--- config.mk ---
export PLATFORM = ihp-sg13g2
export DESIGN_NAME = fft_r22sdf_ctrl
export DESIGN_NICKNAME = d
export VERILOG_FILES = /design/src/rtl/fft_r22sdf_ctrl.sv
export SDC_FILE = /design/constraint.sdc
export NUM_CORES = 1
export LEC_CHECK = 0
export BUFFER_PORTS_ARGS = -buffer_cell sg13g2_buf_2
export CELL_PAD_IN_SITES_DETAIL_PLACEMENT = 0
export CELL_PAD_IN_SITES_GLOBAL_PLACEMENT = 1
export CORE_MARGIN = 20
export CORE_UTILIZATION = 49
export DETAILED_ROUTE_END_ITERATION = 12
export PLACE_DENSITY_LB_ADDON = 0.3
export SETUP_SLACK_MARGIN = 0.2
export SYNTH_ARGS = -nofsm -noshare
export SYNTH_HDL_FRONTEND = slang
export SYNTH_SLANG_ARGS = --single-unit
--- constraint.sdc ---
create_clock -name clk_i -period 4.6 [get_ports clk_i]
set_clock_uncertainty 0.2 [all_clocks]
set_input_delay 0.92 -clock clk_i [delete_from_list [all_inputs] [get_ports clk_i]]
set_output_delay 0.92 -clock clk_i [all_outputs]
set_load 0.05 [all_outputs]
--- src/rtl/fft_r22sdf_ctrl.sv ---
// Sequencer for the R2^2 SDF FFT pipeline: stage-0 sample counter, zero flush,
// frames-in-flight tracking and bit-reversed output bin qualification.
module fft_r22sdf_ctrl #(
    parameter int unsigned FFT_N     = 1024,
    parameter int unsigned FFT_NLOG2 = 10,
    parameter int unsigned LATENCY   = 1024,
    parameter int unsigned PEND_W    = 3
) (
    input  logic                 clk_i,
    input  logic                 rst_i,
    input  logic                 start_i,
    input  logic                 valid_i,
    output logic [FFT_NLOG2-1:0] cnt_o,
    output logic                 zero_o,
    output logic                 busy_o,
    output logic                 out_valid_o,
    output logic [FFT_NLOG2-1:0] out_idx_o,
    output logic                 out_last_o,
    output logic                 err_o
);

    localparam logic [1:0] S_IDLE  = 2'd0;
    localparam logic [1:0] S_ARMED = 2'd1;
    localparam logic [1:0] S_RUN   = 2'd2;
    localparam logic [1:0] S_FLUSH = 2'd3;

    localparam int unsigned          LAT_W    = $clog2(LATENCY + 1);
    localparam logic [FFT_NLOG2-1:0] LAST_IDX = FFT_NLOG2'(FFT_N - 1);
    localparam logic [LAT_W-1:0]     LAT_HIT  = LAT_W'(LATENCY - 1);
    localparam logic [PEND_W-1:0]    PEND_MAX = '1;

    logic [1:0]           state, state_nxt;
    logic [FFT_NLOG2-1:0] cnt, ocnt;
    logic [PEND_W-1:0]    pend, pend_nxt;
    logic [LAT_W-1:0]     lat;
    logic                 lat_run, lat_hit;
    logic                 out_act, out_act_nxt;
    logic                 err;
    logic                 frame_start, abort, out_dec, pend_ovf;
    logic [1:0]           dec_n;

    // Frames are counted when their first sample enters, so the output side
    // always finds its frame already pending even when LATENCY < FFT_N;
    // an aborted partial frame is taken back out of the count.
    always_comb begin
        frame_start = valid_i && ((state == S_ARMED) ||
                                  (state == S_RUN && cnt == '0));
        abort       = (state == S_RUN) && !valid_i && (cnt != '0);
        out_dec     = out_act && (ocnt == LAST_IDX);
        lat_hit     = lat_run && (lat == LAT_HIT);
        dec_n       = {1'b0, abort} + {1'b0, out_dec};

        pend_nxt = pend;
        pend_ovf = 1'b0;
        if (frame_start) begin
            if (!out_dec) begin
                if (pend == PEND_MAX) begin
                    pend_ovf = 1'b1;
                end else begin
                    pend_nxt = pend + 1'b1;
                end
            end
        end else if (int'(pend) > int'(dec_n)) begin
            pend_nxt = pend - PEND_W'(dec_n);
        end else begin
            pend_nxt = '0;
        end

        if (out_act) begin
            out_act_nxt = !(out_dec && pend_nxt == '0);
        end else begin
            out_act_nxt = lat_hit && (pend_nxt != '0);
        end

        state_nxt = state;
        case (state)
            S_IDLE:  if (start_i) state_nxt = S_ARMED;
            S_ARMED: if (valid_i) state_nxt = S_RUN;
            S_RUN:   if (!valid_i) state_nxt = S_FLUSH;
            S_FLUSH: if (pend_nxt == '0 && !out_act_nxt) state_nxt = S_IDLE;
            default: state_nxt = S_IDLE;
        endcase
    end

    always_ff @(posedge clk_i) begin
        if (rst_i) begin
            state   <= S_IDLE;
            cnt     <= '0;
            ocnt    <= '0;
            pend    <= '0;
            lat     <= '0;
            lat_run <= 1'b0;
            out_act <= 1'b0;
            err     <= 1'b0;
        end else begin
            state   <= state_nxt;
            pend    <= pend_nxt;
            out_act <= out_act_nxt;
            if (pend_ovf || abort) begin
                err <= 1'b1;
            end

            case (state)
                S_ARMED: cnt <= valid_i ? FFT_NLOG2'(1) : '0;
                S_RUN,
                S_FLUSH: cnt <= (state_nxt == S_IDLE) ? '0 : cnt + 1'b1;
                default: cnt <= '0;
            endcase

            ocnt <= (out_act && out_act_nxt) ? ocnt + 1'b1 : '0;

            if (state == S_IDLE) begin
                lat_run <= 1'b0;
                lat     <= '0;
            end else if (state == S_ARMED && valid_i) begin
                lat_run <= 1'b1;
                lat     <= LAT_W'(1);
            end else if (lat_run) begin
                if (lat_hit) begin
                    lat_run <= 1'b0;
                end else begin
                    lat <= lat + 1'b1;
                end
            end
        end
    end

    always_comb begin
        out_idx_o = '0;
        for (int unsigned i = 0; i < FFT_NLOG2; i++) begin
            out_idx_o[i] = ocnt[FFT_NLOG2-1-i];
        end
    end

    assign cnt_o       = cnt;
    assign zero_o      = (state == S_FLUSH) || (state == S_RUN && !valid_i);
    assign busy_o      = (state != S_IDLE);
    assign out_valid_o = out_act;
    assign out_last_o  = out_dec;
    assign err_o       = err;

endmodule
# Yosys cells after proc, flatten, opt, wreduce, memory -nomap -nowiden
# Cells that the tools add are included.
word_totals:
  register_bits: 39
  in_bits: 4
  output_inout_bits: 25
  word_cells: 78
classes:
  n_addsub: 6
  n_lt_le_gt_ge: 1
  n_eq_ne: 7
  n_mux: 22
  bitwise_logic: 2
  reduce_logical: 31
op_table:
  columns: ["op", "count"]
  rows:
  - ["10-bit by 1-bit adder with 10-bit output (second input constant)", 2]
  - ["10-bit case mux with 2 select lines", 1]
  - ["3-bit 2-to-1 mux", 4]
  - ["11-bit by 1-bit adder with 11-bit output (second input constant)", 1]
  - ["11-bit by 10-bit equality test with 1-bit output (second input constant)", 1]
  - ["1-bit logical AND", 11]
  - ["1-bit 2-to-1 mux", 11]
  - ["10-bit equality test (second input constant)", 1]
  - ["10-bit zero test", 1]
  - ["10-bit 2-to-1 mux", 1]
  - ["10-bit nonzero test", 1]
  - ["2-bit 2-to-1 mux", 4]
  - ["2-bit case mux with 4 select lines", 1]
  - ["2-bit OR reduction", 3]
  - ["2-bit equality test (second input constant)", 2]
  - ["2-bit zero test", 2]
  - ["2-bit AND reduction", 2]
  - ["2-bit nonzero test", 2]
  - ["3-bit by 1-bit adder with 3-bit output (second input constant)", 1]
  - ["3-bit equality test (second input constant)", 1]
  - ["3-bit by 2-bit > comparator with 1-bit output", 1]
  - ["1-bit zero test", 3]
  - ["3-bit zero test", 1]
  - ["1-bit logical OR", 3]
  - ["other kinds (7)", 8]

# Longest topological paths before layout
# Gate-level depths: netlist (run 1).
logic_depth:
  word_depth: 18
  depth_mapped: 8
  depth_no_buf: 6

# Least setup slack after synthesis (run 1)
# No wires, ideal clock.
synth_path:
  path_type: "input port to output port"
  startpoint: "in valid_i"
  endpoint: "out zero_o"
  t_arrival_ns: 1.253
  t_required_ns: 3.480
  slack_ns: 2.227
  path_stages: 1
  path_buffers: 0
  cell_sequence: "a21oi_1"
synth_between:
  elab_chain_len: 3
synth_lines:
  columns: ["item", "line_no", "text"]
  rows:
  - ["start: declaration", "12", "input logic valid_i,"]
  - ["1-bit zero test", "136", "assign zero_o = (state == S_FLUSH) || (state == S_RUN && !valid_i);"]
  - ["1-bit logical AND", "136", null]
  - ["1-bit logical OR", "136", null]
  - ["end: declaration", "14", "output logic zero_o,"]
# No other way between the ends.

# Final worst setup path (run 1)
# Same ends and word-level chain as after synthesis.

==> results.py, run 1 <==
metrics = {
    "logic_synthesis": {
        "yosys.area.top_type": "dfrbpq_1",
        "avgSynthCellArea_sq_um": 15.95,
        "yosysWarnings": 1,
        "yosys-top-cells-area": "dfrbpq_1, nor2_1, xor2_1",
        "synth.area.mux_share_pct": 0.4760,
        "synthSimpleGateAreaFrac_pct": 27.27,
        "ys_types": 27,
        "ys_seq_area_share_pct": 50.12,
        "synth_comb_area_leader": "simple AND/OR/NAND/NOR gates",
        "ys_ff_latch": 39,
        "synth_xor_area_share_pct": 10.28,
        "synth_compound_area_share_pct": 8.421,
        "syn-cell-area_sq_um": 3812,
        "synthCells": 239,
        "synth_top_area_share_pct": 50.12,
    },
    "clocking": {
        "cts_made_buffers": 9,
        "postCtsSetupBuffers": 0,
        "cts_resized": 0,
        "cts_num_sinks": 39,
        "clock_path_buffers": 2,
        "cts_tree": "built",
        "h-tree-depth": 3,
        "ctsHoldBuffers": 0,
        "clk_latency_ns": 0.22,
        "clockRootBuffer": "buf_4",
        "clk_pin_slew_worst_paths_ns": 0.04,
    },
    "layout": {
        "diodes": 0,
        "mostFrequentLayoutCells": "nor2_1, dfrbpq_1, tiehi, buf_2, nand2_1",
        "final_nets": 323,
        "fill_cells": 406,
        "synthToLayoutAreaGrowth_pct": 17.61,
        "drive_above_1_share_pct": 11.95,
        "stdcell_count": 318,
        "final_common_cell": "nor2_1",
    },
    "power": {
        "intPower_uw": 550.2,
        "power_frac_comb_pct": 6.6,
        "powerDensity_nw_per_um2": 146.5,
        "power_frac_clock_pct": 22.2,
        "p_switching_uw": 106.6,
        "peakVddDrop_mv": 0.7928,
        "power_leakage_uw": 0.1889,
        "sw_frac_of_total_pct": 16.22,
        "total_power_uw": 657.0,
        "p_seq_share_pct": 71.2,
    },
    "sta": {
        "fin_crit_ns": 2.394,
        "holdWs_ns": 0.1064,
        "setup_viol": 0,
        "hold_viol_final": 0,
        "fin_crit_sh_pct": 52.04,
        "finalSetupTns_ns": 0,
        "slew_headroom_pct": 88.29,
        "fmax_mhz": 417.8,
        "rsz0062_at_grt": "no",
        "drv_fanout": 0,
        "tightest_slew_ns": 0.2935,
        "final_max_slew_viol_count": 0,
    },
    "worst_setup_path": {
        "cp-startpoint": "valid_i",
        "start_kind": "input pin",
        "crit_top_cell": "buf_2",
        "crit_arrival_ns": 1.27,
        "critPathKind": "in -> out",
        "path_max_fanout": 8,
        "worst_ep_required_time_ns": 3.48,
        "cp_slowest_cell": "buf_2",
        "worstPathCellList": "buf_2 -> a21oi_1 -> buf_2",
        "reg2reg_from": "ocnt[0]$_SDFF_PP0_",
        "end_kind": "primary output",
        "slowest_delay_ns": 0.16,
    },
    "routing": {
        "vias": 1695,
        "drt-initial-drc-count": 70,
        "metal4_length_microns": 52,
        "wirelength_microns": 6122,
        "wl_per_cell_microns": 19.25,
        "postRouteAntennaNets": 0,
        "top_layer": "Metal4",
        "vias_per_cell": 5.330,
        "firstDrtPassIters": 4,
        "metal3_length_microns": 2593,
        "drc": 0,
        "wl_metal2_microns": 3476,
    },
    "global_route": {
        "grt_usage_pct": 5.655,
        "grt_max_degree": 9,
        "antenna_found_initial": 0,
        "grt_pass1_vias": 1721,
        "grt_pass1_wl_microns": 10230,
        "grt_remaining_overflow": 0,
    },
    "place": {
        "dpl.cell_count": 308,
        "dp_hpwl_microns": 4658,
        "io_buffers": 28,
        "routabilityCongestion": 0.4729,
    },
    "floorplan": {
        "ios": 29,
        "dieHeight_microns": 128.2,
        "tap_cells": 0,
        "rows": 22,
        "initial_core_util_pct": 52.19,
        "dieArea_sq_um": 16440,
        "die-width_microns": 128.2,
        "core-area_sq_um": 7305,
    },
    "status": {
        "outcome": "complete, no violations",
    },
    "hold_path": {
        "min_path_type": "reg -> reg",
        "hp-start": "lat[10]$_SDFFE_PP0P_",
    },
    "run": {
        "maxCapViolCount": 0,
    },
}
-- critical path, delay by kind of cell --
kind                   cells  cell delay [ns]
buffers and inverters      2             0.26
AO/OA/AOI/OAI              1             0.09
-- stage by stage --
stage | worst slack, ns | cell area (sq um) | utilization (%)
after floorplan | 2.227 | 4088 | -
after global placement | 2.199 | 4347 | 59.51
after detailed placement | 2.208 | 4347 | 59.51
after CTS | 2.202 | 4483 | 61.38
after global routing | 2.136 | 4483 | 61.38
final | 2.206 | 4483 | 61.38
-- cell usage after synthesis --
cell type / n
nand3_1: 13
xor2_1: 18
xnor2_1: 9
mux2_1: 1
o21ai_1: 11
inv_1: 13
nor4_1: 1
and2_1: 4
nor2b_1: 3
or3_1: 1
nor4_2: 1
or2_1: 2
nand4_1: 9
a21o_1: 4
a21oi_1: 14
nand2_1: 25
nor2_1: 43
nand2b_1: 2
a22oi_1: 4
or4_1: 4
tiehi: 1
buf_8: 1
nand3b_1: 1
buf_1: 4
dfrbpq_1: 39
nor3_1: 7
and3_1: 4
-- per-layer routing --
metal | global-route usage, % | vias up
Metal1 | - | 953
Metal5 | 0 | -
Metal4 | 0 | 0
Metal2 | 14.81 | 727
Metal3 | 8.580 | 15
-- cell type report --
cell class                 instances  area (sq um)  area share, %
sequential                        39          1911          42.61
clock buffer                       9         130.6          2.914
inverter                          13         70.76          1.578
tie                               39         283.0          6.313
multi-input combinational        181          1771          39.50
timing repair buffer              36         312.1          6.961
clock inverter                     1         5.443         0.1214
-- path summary, 6_finish.rpt --
path | to | depth (start not counted) | slack, ns
worst min-delay path | lat[10]$_SDFFE_PP0P_ | 1 | 0.11
worst max register to register | cnt_o[5]$_SDFF_PP0_ | 8 | 2.60
worst min register to register | lat[10]$_SDFFE_PP0P_ | 1 | 0.11
worst max-delay path | zero_o | 3 | 2.21
-- flip-flops by register name, indices dropped and copies added, names as in the netlist --
| register | cells |
|---|---|
| state | 2 |
| lat | 11 |
| cnt_o | 10 |
| pend | 3 |
| err_o | 1 |
| out_valid_o | 1 |
| lat_run | 1 |
| ocnt | 10 |
-- power by group through the flow --
stage	clock [uW]	combinational [uW]	sequential, uW
after floorplan	0	32.6	473
after global placement	0	42.8	473
after detailed placement	0	42.8	473
after CTS	153	43.2	468
after global routing	167	48.6	468
final	146	43.5	468
-- cells by family after synthesis --
group / after synthesis
buffers and inverters: 18
xor gates and xnor gates: 27
muxes: 1
AOI/OAI and AO/OA: 33
and+or+nand+nor: 120
DFF: 39
other: 1
(Power assumes the default switching activity.)
==> run 2, diff against run 1 <==
CORE_UTILIZATION = 41   (was 49)
clock period = 2 ns   (was 4.6 ns; I/O delays follow)
==> results.py, run 2 (synthesis results as in run 1) <==
metrics = {
    "status": {
        "outcome": "complete, no violations",
    },
    "floorplan": {
        "dieHeight_microns": 136.4,
        "die-width_microns": 136.4,
        "rows": 24,
        "tap_cells": 0,
        "initial_core_util_pct": 43.77,
        "ios": 29,
        "dieArea_sq_um": 18610,
        "core-area_sq_um": 8709,
    },
    "routing": {
        "vias": 1747,
        "metal3_length_microns": 2949,
        "postRouteAntennaNets": 0,
        "wl_per_cell_microns": 20.01,
        "drt-initial-drc-count": 126,
        "drc": 0,
        "metal4_length_microns": 87,
        "vias_per_cell": 5.278,
        "firstDrtPassIters": 4,
        "wl_metal2_microns": 3587,
        "wirelength_microns": 6624,
    },
    "worst_setup_path": {
        "path_max_fanout": 5,
        "worst_ep_required_time_ns": 1.40,
        "critPathKind": "reg -> out",
        "crit_arrival_ns": 1.09,
        "end_kind": "primary output",
        "start_kind": "register",
    },
    "sta": {
        "tightest_slew_ns": 0.3617,
        "final_max_slew_viol_count": 0,
        "slew_headroom_pct": 85.57,
        "setup_ws_ns": 0.3078,
        "setup_viol": 0,
        "fin_crit_sh_pct": 84.61,
        "fin_crit_ns": 1.692,
        "hold_viol_final": 0,
        "rsz0062_at_grt": "no",
        "fmax_mhz": 591.0,
        "drv_fanout": 0,
    },
    "clocking": {
        "cts_made_buffers": 9,
        "cts_num_sinks": 39,
        "cts_tree": "built",
        "clockRootBuffer": "buf_4",
        "clk_latency_ns": 0.24,
        "clk_pin_slew_worst_paths_ns": 0.04,
        "h-tree-depth": 3,
        "ctsHoldBuffers": 0,
        "clock_path_buffers": 2,
    },
    "global_route": {
        "use_metal2_pct": 13.75,
        "grt_usage_pct": 5.447,
        "antenna_found_initial": 0,
        "grt_max_degree": 9,
        "metal4_usage_pct": 0,
        "grt_pass1_wl_microns": 10940,
        "grt_pass1_vias": 1870,
        "grt_remaining_overflow": 0,
        "grt-busiest-layer": "Metal2",
        "grt_util_metal3_pct": 8.632,
    },
    "power": {
        "intPower_uw": 1299,
        "power_leakage_uw": 0.2649,
        "p_seq_share_pct": 68.8,
        "power_frac_clock_pct": 24.8,
        "powerDensity_nw_per_um2": 340.0,
        "power_frac_comb_pct": 6.4,
        "sw_frac_of_total_pct": 16.97,
        "p_switching_uw": 265.6,
        "peakVddDrop_mv": 2.935,
    },
    "layout": {
        "final_common_cell": "nor2_1",
        "final_nets": 330,
        "fill_cells": 534,
        "drive_above_1_share_pct": 14.80,
        "synthToLayoutAreaGrowth_pct": 20.75,
        "largest_reg_flops": 11,
        "diodes": 0,
        "finish.utilization_pct": 52.85,
        "mostFrequentLayoutCells": "nor2_1, tiehi, dfrbpq_1, buf_2, nand2_1",
        "top_register": "lat",
    },
    "place": {
        "routabilityCongestion": 0.5073,
        "pre_cts_ws_ns": 0.3025,
        "dp_hpwl_microns": 5031,
        "io_buffers": 28,
    },
    "hold_path": {
        "min_path_type": "reg -> reg",
    },
    "run": {
        "maxCapViolCount": 0,
    },
}
-- run 2: cell types whose count changed in the layout (fill, tap and decap cells not counted), sizes merged --
cell	before	now
buf	45	58
-- run 2: cell type report --
class / instances / area, sq um / area share (%)
timing repair buffer: 43 / 373.8 / 8.120
inverter: 13 / 70.76 / 1.537
multi-input combinational: 181 / 1771 / 38.47
tie: 39 / 283.0 / 6.149
clock buffer: 15 / 174.2 / 3.784
sequential: 39 / 1925 / 41.82
clock inverter: 1 / 5.443 / 0.1182
-- run 2: stage by stage --
stage	hold WS, ns	power [uW]	cells	TNS [ns]	cell area (sq um)
final	0.09314	1565	331	0	4603
after global routing	0.1095	1629	331	0	4603
after CTS	0.09764	1580	329	0	4581
after detailed placement	0.08434	1189	309	0	4369
after global placement	0.07787	1189	309	0	4369
after floorplan	0.08206	1164	277	-0.08478	4102
-- run 2: path summary, 6_finish.rpt --
kind,startpoint,to,slack [ns],depth (start not counted)
max reg2reg,cnt_o[0]$_SDFF_PP0_,cnt_o[2]$_SDFF_PP0_,0.40,6
min reg2reg,ocnt[0]$_SDFF_PP0_,ocnt[0]$_SDFF_PP0_,0.09,1
min,ocnt[0]$_SDFF_PP0_,ocnt[0]$_SDFF_PP0_,0.09,1
max,ocnt[6]$_SDFF_PP0_,out_last_o,0.31,5
-- run 2: power by group through the flow --
| stage | combinational [uW] | sequential, uW | clock (uW) |
|---|---|---|---|
| after floorplan | 75.1 | 1090 | 0 |
| after global placement | 98.5 | 1090 | 0 |
| after detailed placement | 98.1 | 1090 | 0 |
| after CTS | 98.7 | 1080 | 405 |
| after global routing | 111 | 1080 | 442 |
| final | 99.6 | 1080 | 388 |
-- run 2: worst max-delay path: stages (launching register included) --
cell and delay (ns):
dfrbpq_2 0.21, nand4_1 0.12, buf_2 0.12, nor4_2 0.15
buf_2 0.14, buf_4 0.13
-- run 2: repair_timing --
item,4_1_cts,5_1_grt
resized for setup,0,2
pin swaps,1,0
setup buffers,4,2
setup endpoints to repair,1,1
-- run 2: routing by layer --
layer / up-vias / share of wire [%]
Metal3: 18 / 45
Metal5: - / 0
Metal1: 978 / -
Metal4: 0 / 1.3
Metal2: 751 / 54
==> run 3, diff against run 2 <==
clock period = 1.4 ns   (was 2 ns; I/O delays follow)
==> results.py, run 3 (synthesis results as in run 1) <==
metrics = {
    "floorplan": {
        "ios": 29,
        "rows": 24,
        "tap_cells": 0,
        "core-area_sq_um": 8709,
        "dieArea_sq_um": 18610,
        "die-width_microns": 136.4,
        "initial_core_util_pct": 43.77,
        "dieHeight_microns": 136.4,
    },
    "worst_setup_path": {
        "reg2reg_from": "ocnt[2]$_SDFF_PP0_",
        "end_kind": "register",
        "r2r_setup_slack_ns": -0.18,
        "crit_arrival_ns": 1.50,
        "r2r_end": "state[0]$_SDFF_PP0_",
        "critPathKind": "reg -> reg",
        "worst_ep_required_time_ns": 1.32,
        "worstRegToRegCells": 11,
        "path_max_fanout": 2,
        "start_kind": "register",
    },
    "layout": {
        "final_nets": 384,
        "synthToLayoutAreaGrowth_pct": 43.88,
        "largest_reg_flops": 11,
        "final_area_sq_um": 5485,
        "drive_above_1_share_pct": 26.23,
        "mostFrequentLayoutCells": "buf_1, tiehi, nor2_1, buf_2",
        "finish.utilization_pct": 62.98,
        "final_common_cell": "buf_1",
        "top_register": "lat",
        "diodes": 0,
        "stdcell_count": 385,
    },
    "clocking": {
        "h-tree-depth": 3,
        "clock_path_buffers": 2,
        "cts_made_buffers": 9,
        "clk_pin_slew_worst_paths_ns": 0.05,
        "cts_num_sinks": 39,
        "cts_tree": "built",
        "clk_latency_ns": 0.23,
        "ctsHoldBuffers": 0,
        "clockRootBuffer": "buf_4",
    },
    "place": {
        "routabilityCongestion": 0.4882,
        "place_area_sq_um": 4699,
        "dpl.cell_count": 349,
        "dp_hpwl_microns": 5283,
        "io_buffers": 28,
    },
    "run": {
        "maxCapViolCount": 0,
    },
    "hold_path": {
        "min_to": "lat[10]$_SDFFE_PP0P_",
        "whs_path_depth": 1,
        "min_path_type": "reg -> reg",
        "hp-start": "lat[10]$_SDFFE_PP0P_",
    },
    "global_route": {
        "grt_max_degree": 9,
        "antenna_found_initial": 0,
        "grt_pass1_vias": 2009,
        "grt_pass1_wl_microns": 11770,
        "grt_usage_pct": 5.787,
        "grt_remaining_overflow": 0,
    },
    "sta": {
        "rsz0062_at_grt": "yes",
        "slew_headroom_pct": 92.25,
        "finalSetupTns_ns": -2.672,
        "final_max_slew_viol_count": 0,
        "setup_ws_ns": -0.1804,
        "hold_viol_final": 0,
        "fmax_mhz": 632.8,
        "holdWs_ns": 0.1104,
        "fin_crit_ns": 1.580,
        "setup_viol": 18,
        "drv_fanout": 0,
        "fin_crit_sh_pct": 112.9,
        "tightest_slew_ns": 0.1944,
    },
    "routing": {
        "postRouteAntennaNets": 0,
        "drt-initial-drc-count": 116,
        "wl_per_cell_microns": 19.56,
        "wl_metal2_microns": 4410,
        "metal3_length_microns": 2998,
        "firstDrtPassIters": 4,
        "vias": 1946,
        "vias_per_cell": 5.055,
        "metal4_length_microns": 122,
        "drc": 0,
        "wirelength_microns": 7531,
    },
    "power": {
        "peakVddDrop_mv": 7.415,
        "p_switching_uw": 406.4,
        "sw_frac_of_total_pct": 17.53,
        "p_seq_share_pct": 66.2,
        "power_frac_comb_pct": 9.7,
        "power_frac_clock_pct": 24.0,
        "intPower_uw": 1911,
        "powerDensity_nw_per_um2": 422.6,
        "power_leakage_uw": 0.2326,
    },
    "status": {
        "violations": "negative setup slack",
        "outcome": "finished, violations left",
    },
}
[run 3: power groups by stage]
stage | clock [uW] | combinational, uW | sequential [uW]
after floorplan | 0 | 108 | 1560
after global placement | 0 | 166 | 1550
after detailed placement | 0 | 167 | 1550
after CTS | 581 | 213 | 1530
after global routing | 629 | 244 | 1530
final | 557 | 226 | 1530
[run 3: area by class of cell]
type | count | area, sq um
repair buffers | 97 | 1110
fillers | 474 | 3224
flip-flops and latches | 39 | 1941
multi-input cells | 181 | 1874
tie cells | 39 | 283.0
inverters | 13 | 96.16
clock buffers | 15 | 174.2
clock inverters | 1 | 5.443
[run 3: what timing repair did]
action	CTS	global route
endpoints found under the hold margin	0	0
setup buffers	18	2
endpoints found under the setup margin	36	50
cloned	0	0
pin swaps	16	26
resized for setup	48	41
[run 3: per-stage QoR]
step | total power, uW | worst slack (ns)
finish | 2318 | -0.1804
global route | 2406 | -0.2666
CTS | 2327 | -0.1749
detailed placement | 1717 | -0.09816
global placement | 1716 | -0.01430
floorplan | 1664 | -0.6131
[run 3: worst max-delay path by stage]
stage	startpoint	to	slack, ns	cells past startpoint
2_1_floorplan	ocnt[1]$_SDFF_PP0_	state[1]$_SDFF_PP0_	-0.61	7
3_3_place_gp	ocnt[7]$_SDFF_PP0_	cnt_o[6]$_SDFF_PP0_	-0.01	7
3_5_place_dp	ocnt[2]$_SDFF_PP0_	cnt_o[6]$_SDFF_PP0_	-0.1	8
4_1_cts	ocnt[2]$_SDFF_PP0_	out_last_o	-0.17	5
5_1_grt	ocnt[2]$_SDFF_PP0_	cnt_o[8]$_SDFF_PP0_	-0.27	9
6_report	ocnt[2]$_SDFF_PP0_	state[0]$_SDFF_PP0_	-0.18	11
[run 3: per-layer routing]
layer	GRT usage [%]	vias up	share of wire, %
Metal4	0	0	1.6
Metal2	14.95	827	59
Metal1	-	1088	-
Metal5	0	-	0
Metal3	8.906	31	40
[run 3: critical path, stage by stage, from the launching register on]
cell and delay, ns:
dfrbpq_2 0.19, nand4_1 0.15, buf_2 0.12, nor4_2 0.14, buf_1 0.11, nand4_1 0.13, buf_1 0.10, buf_1 0.07
buf_1 0.06, nand2_1 0.03, a21o_1 0.11, o21ai_1 0.06
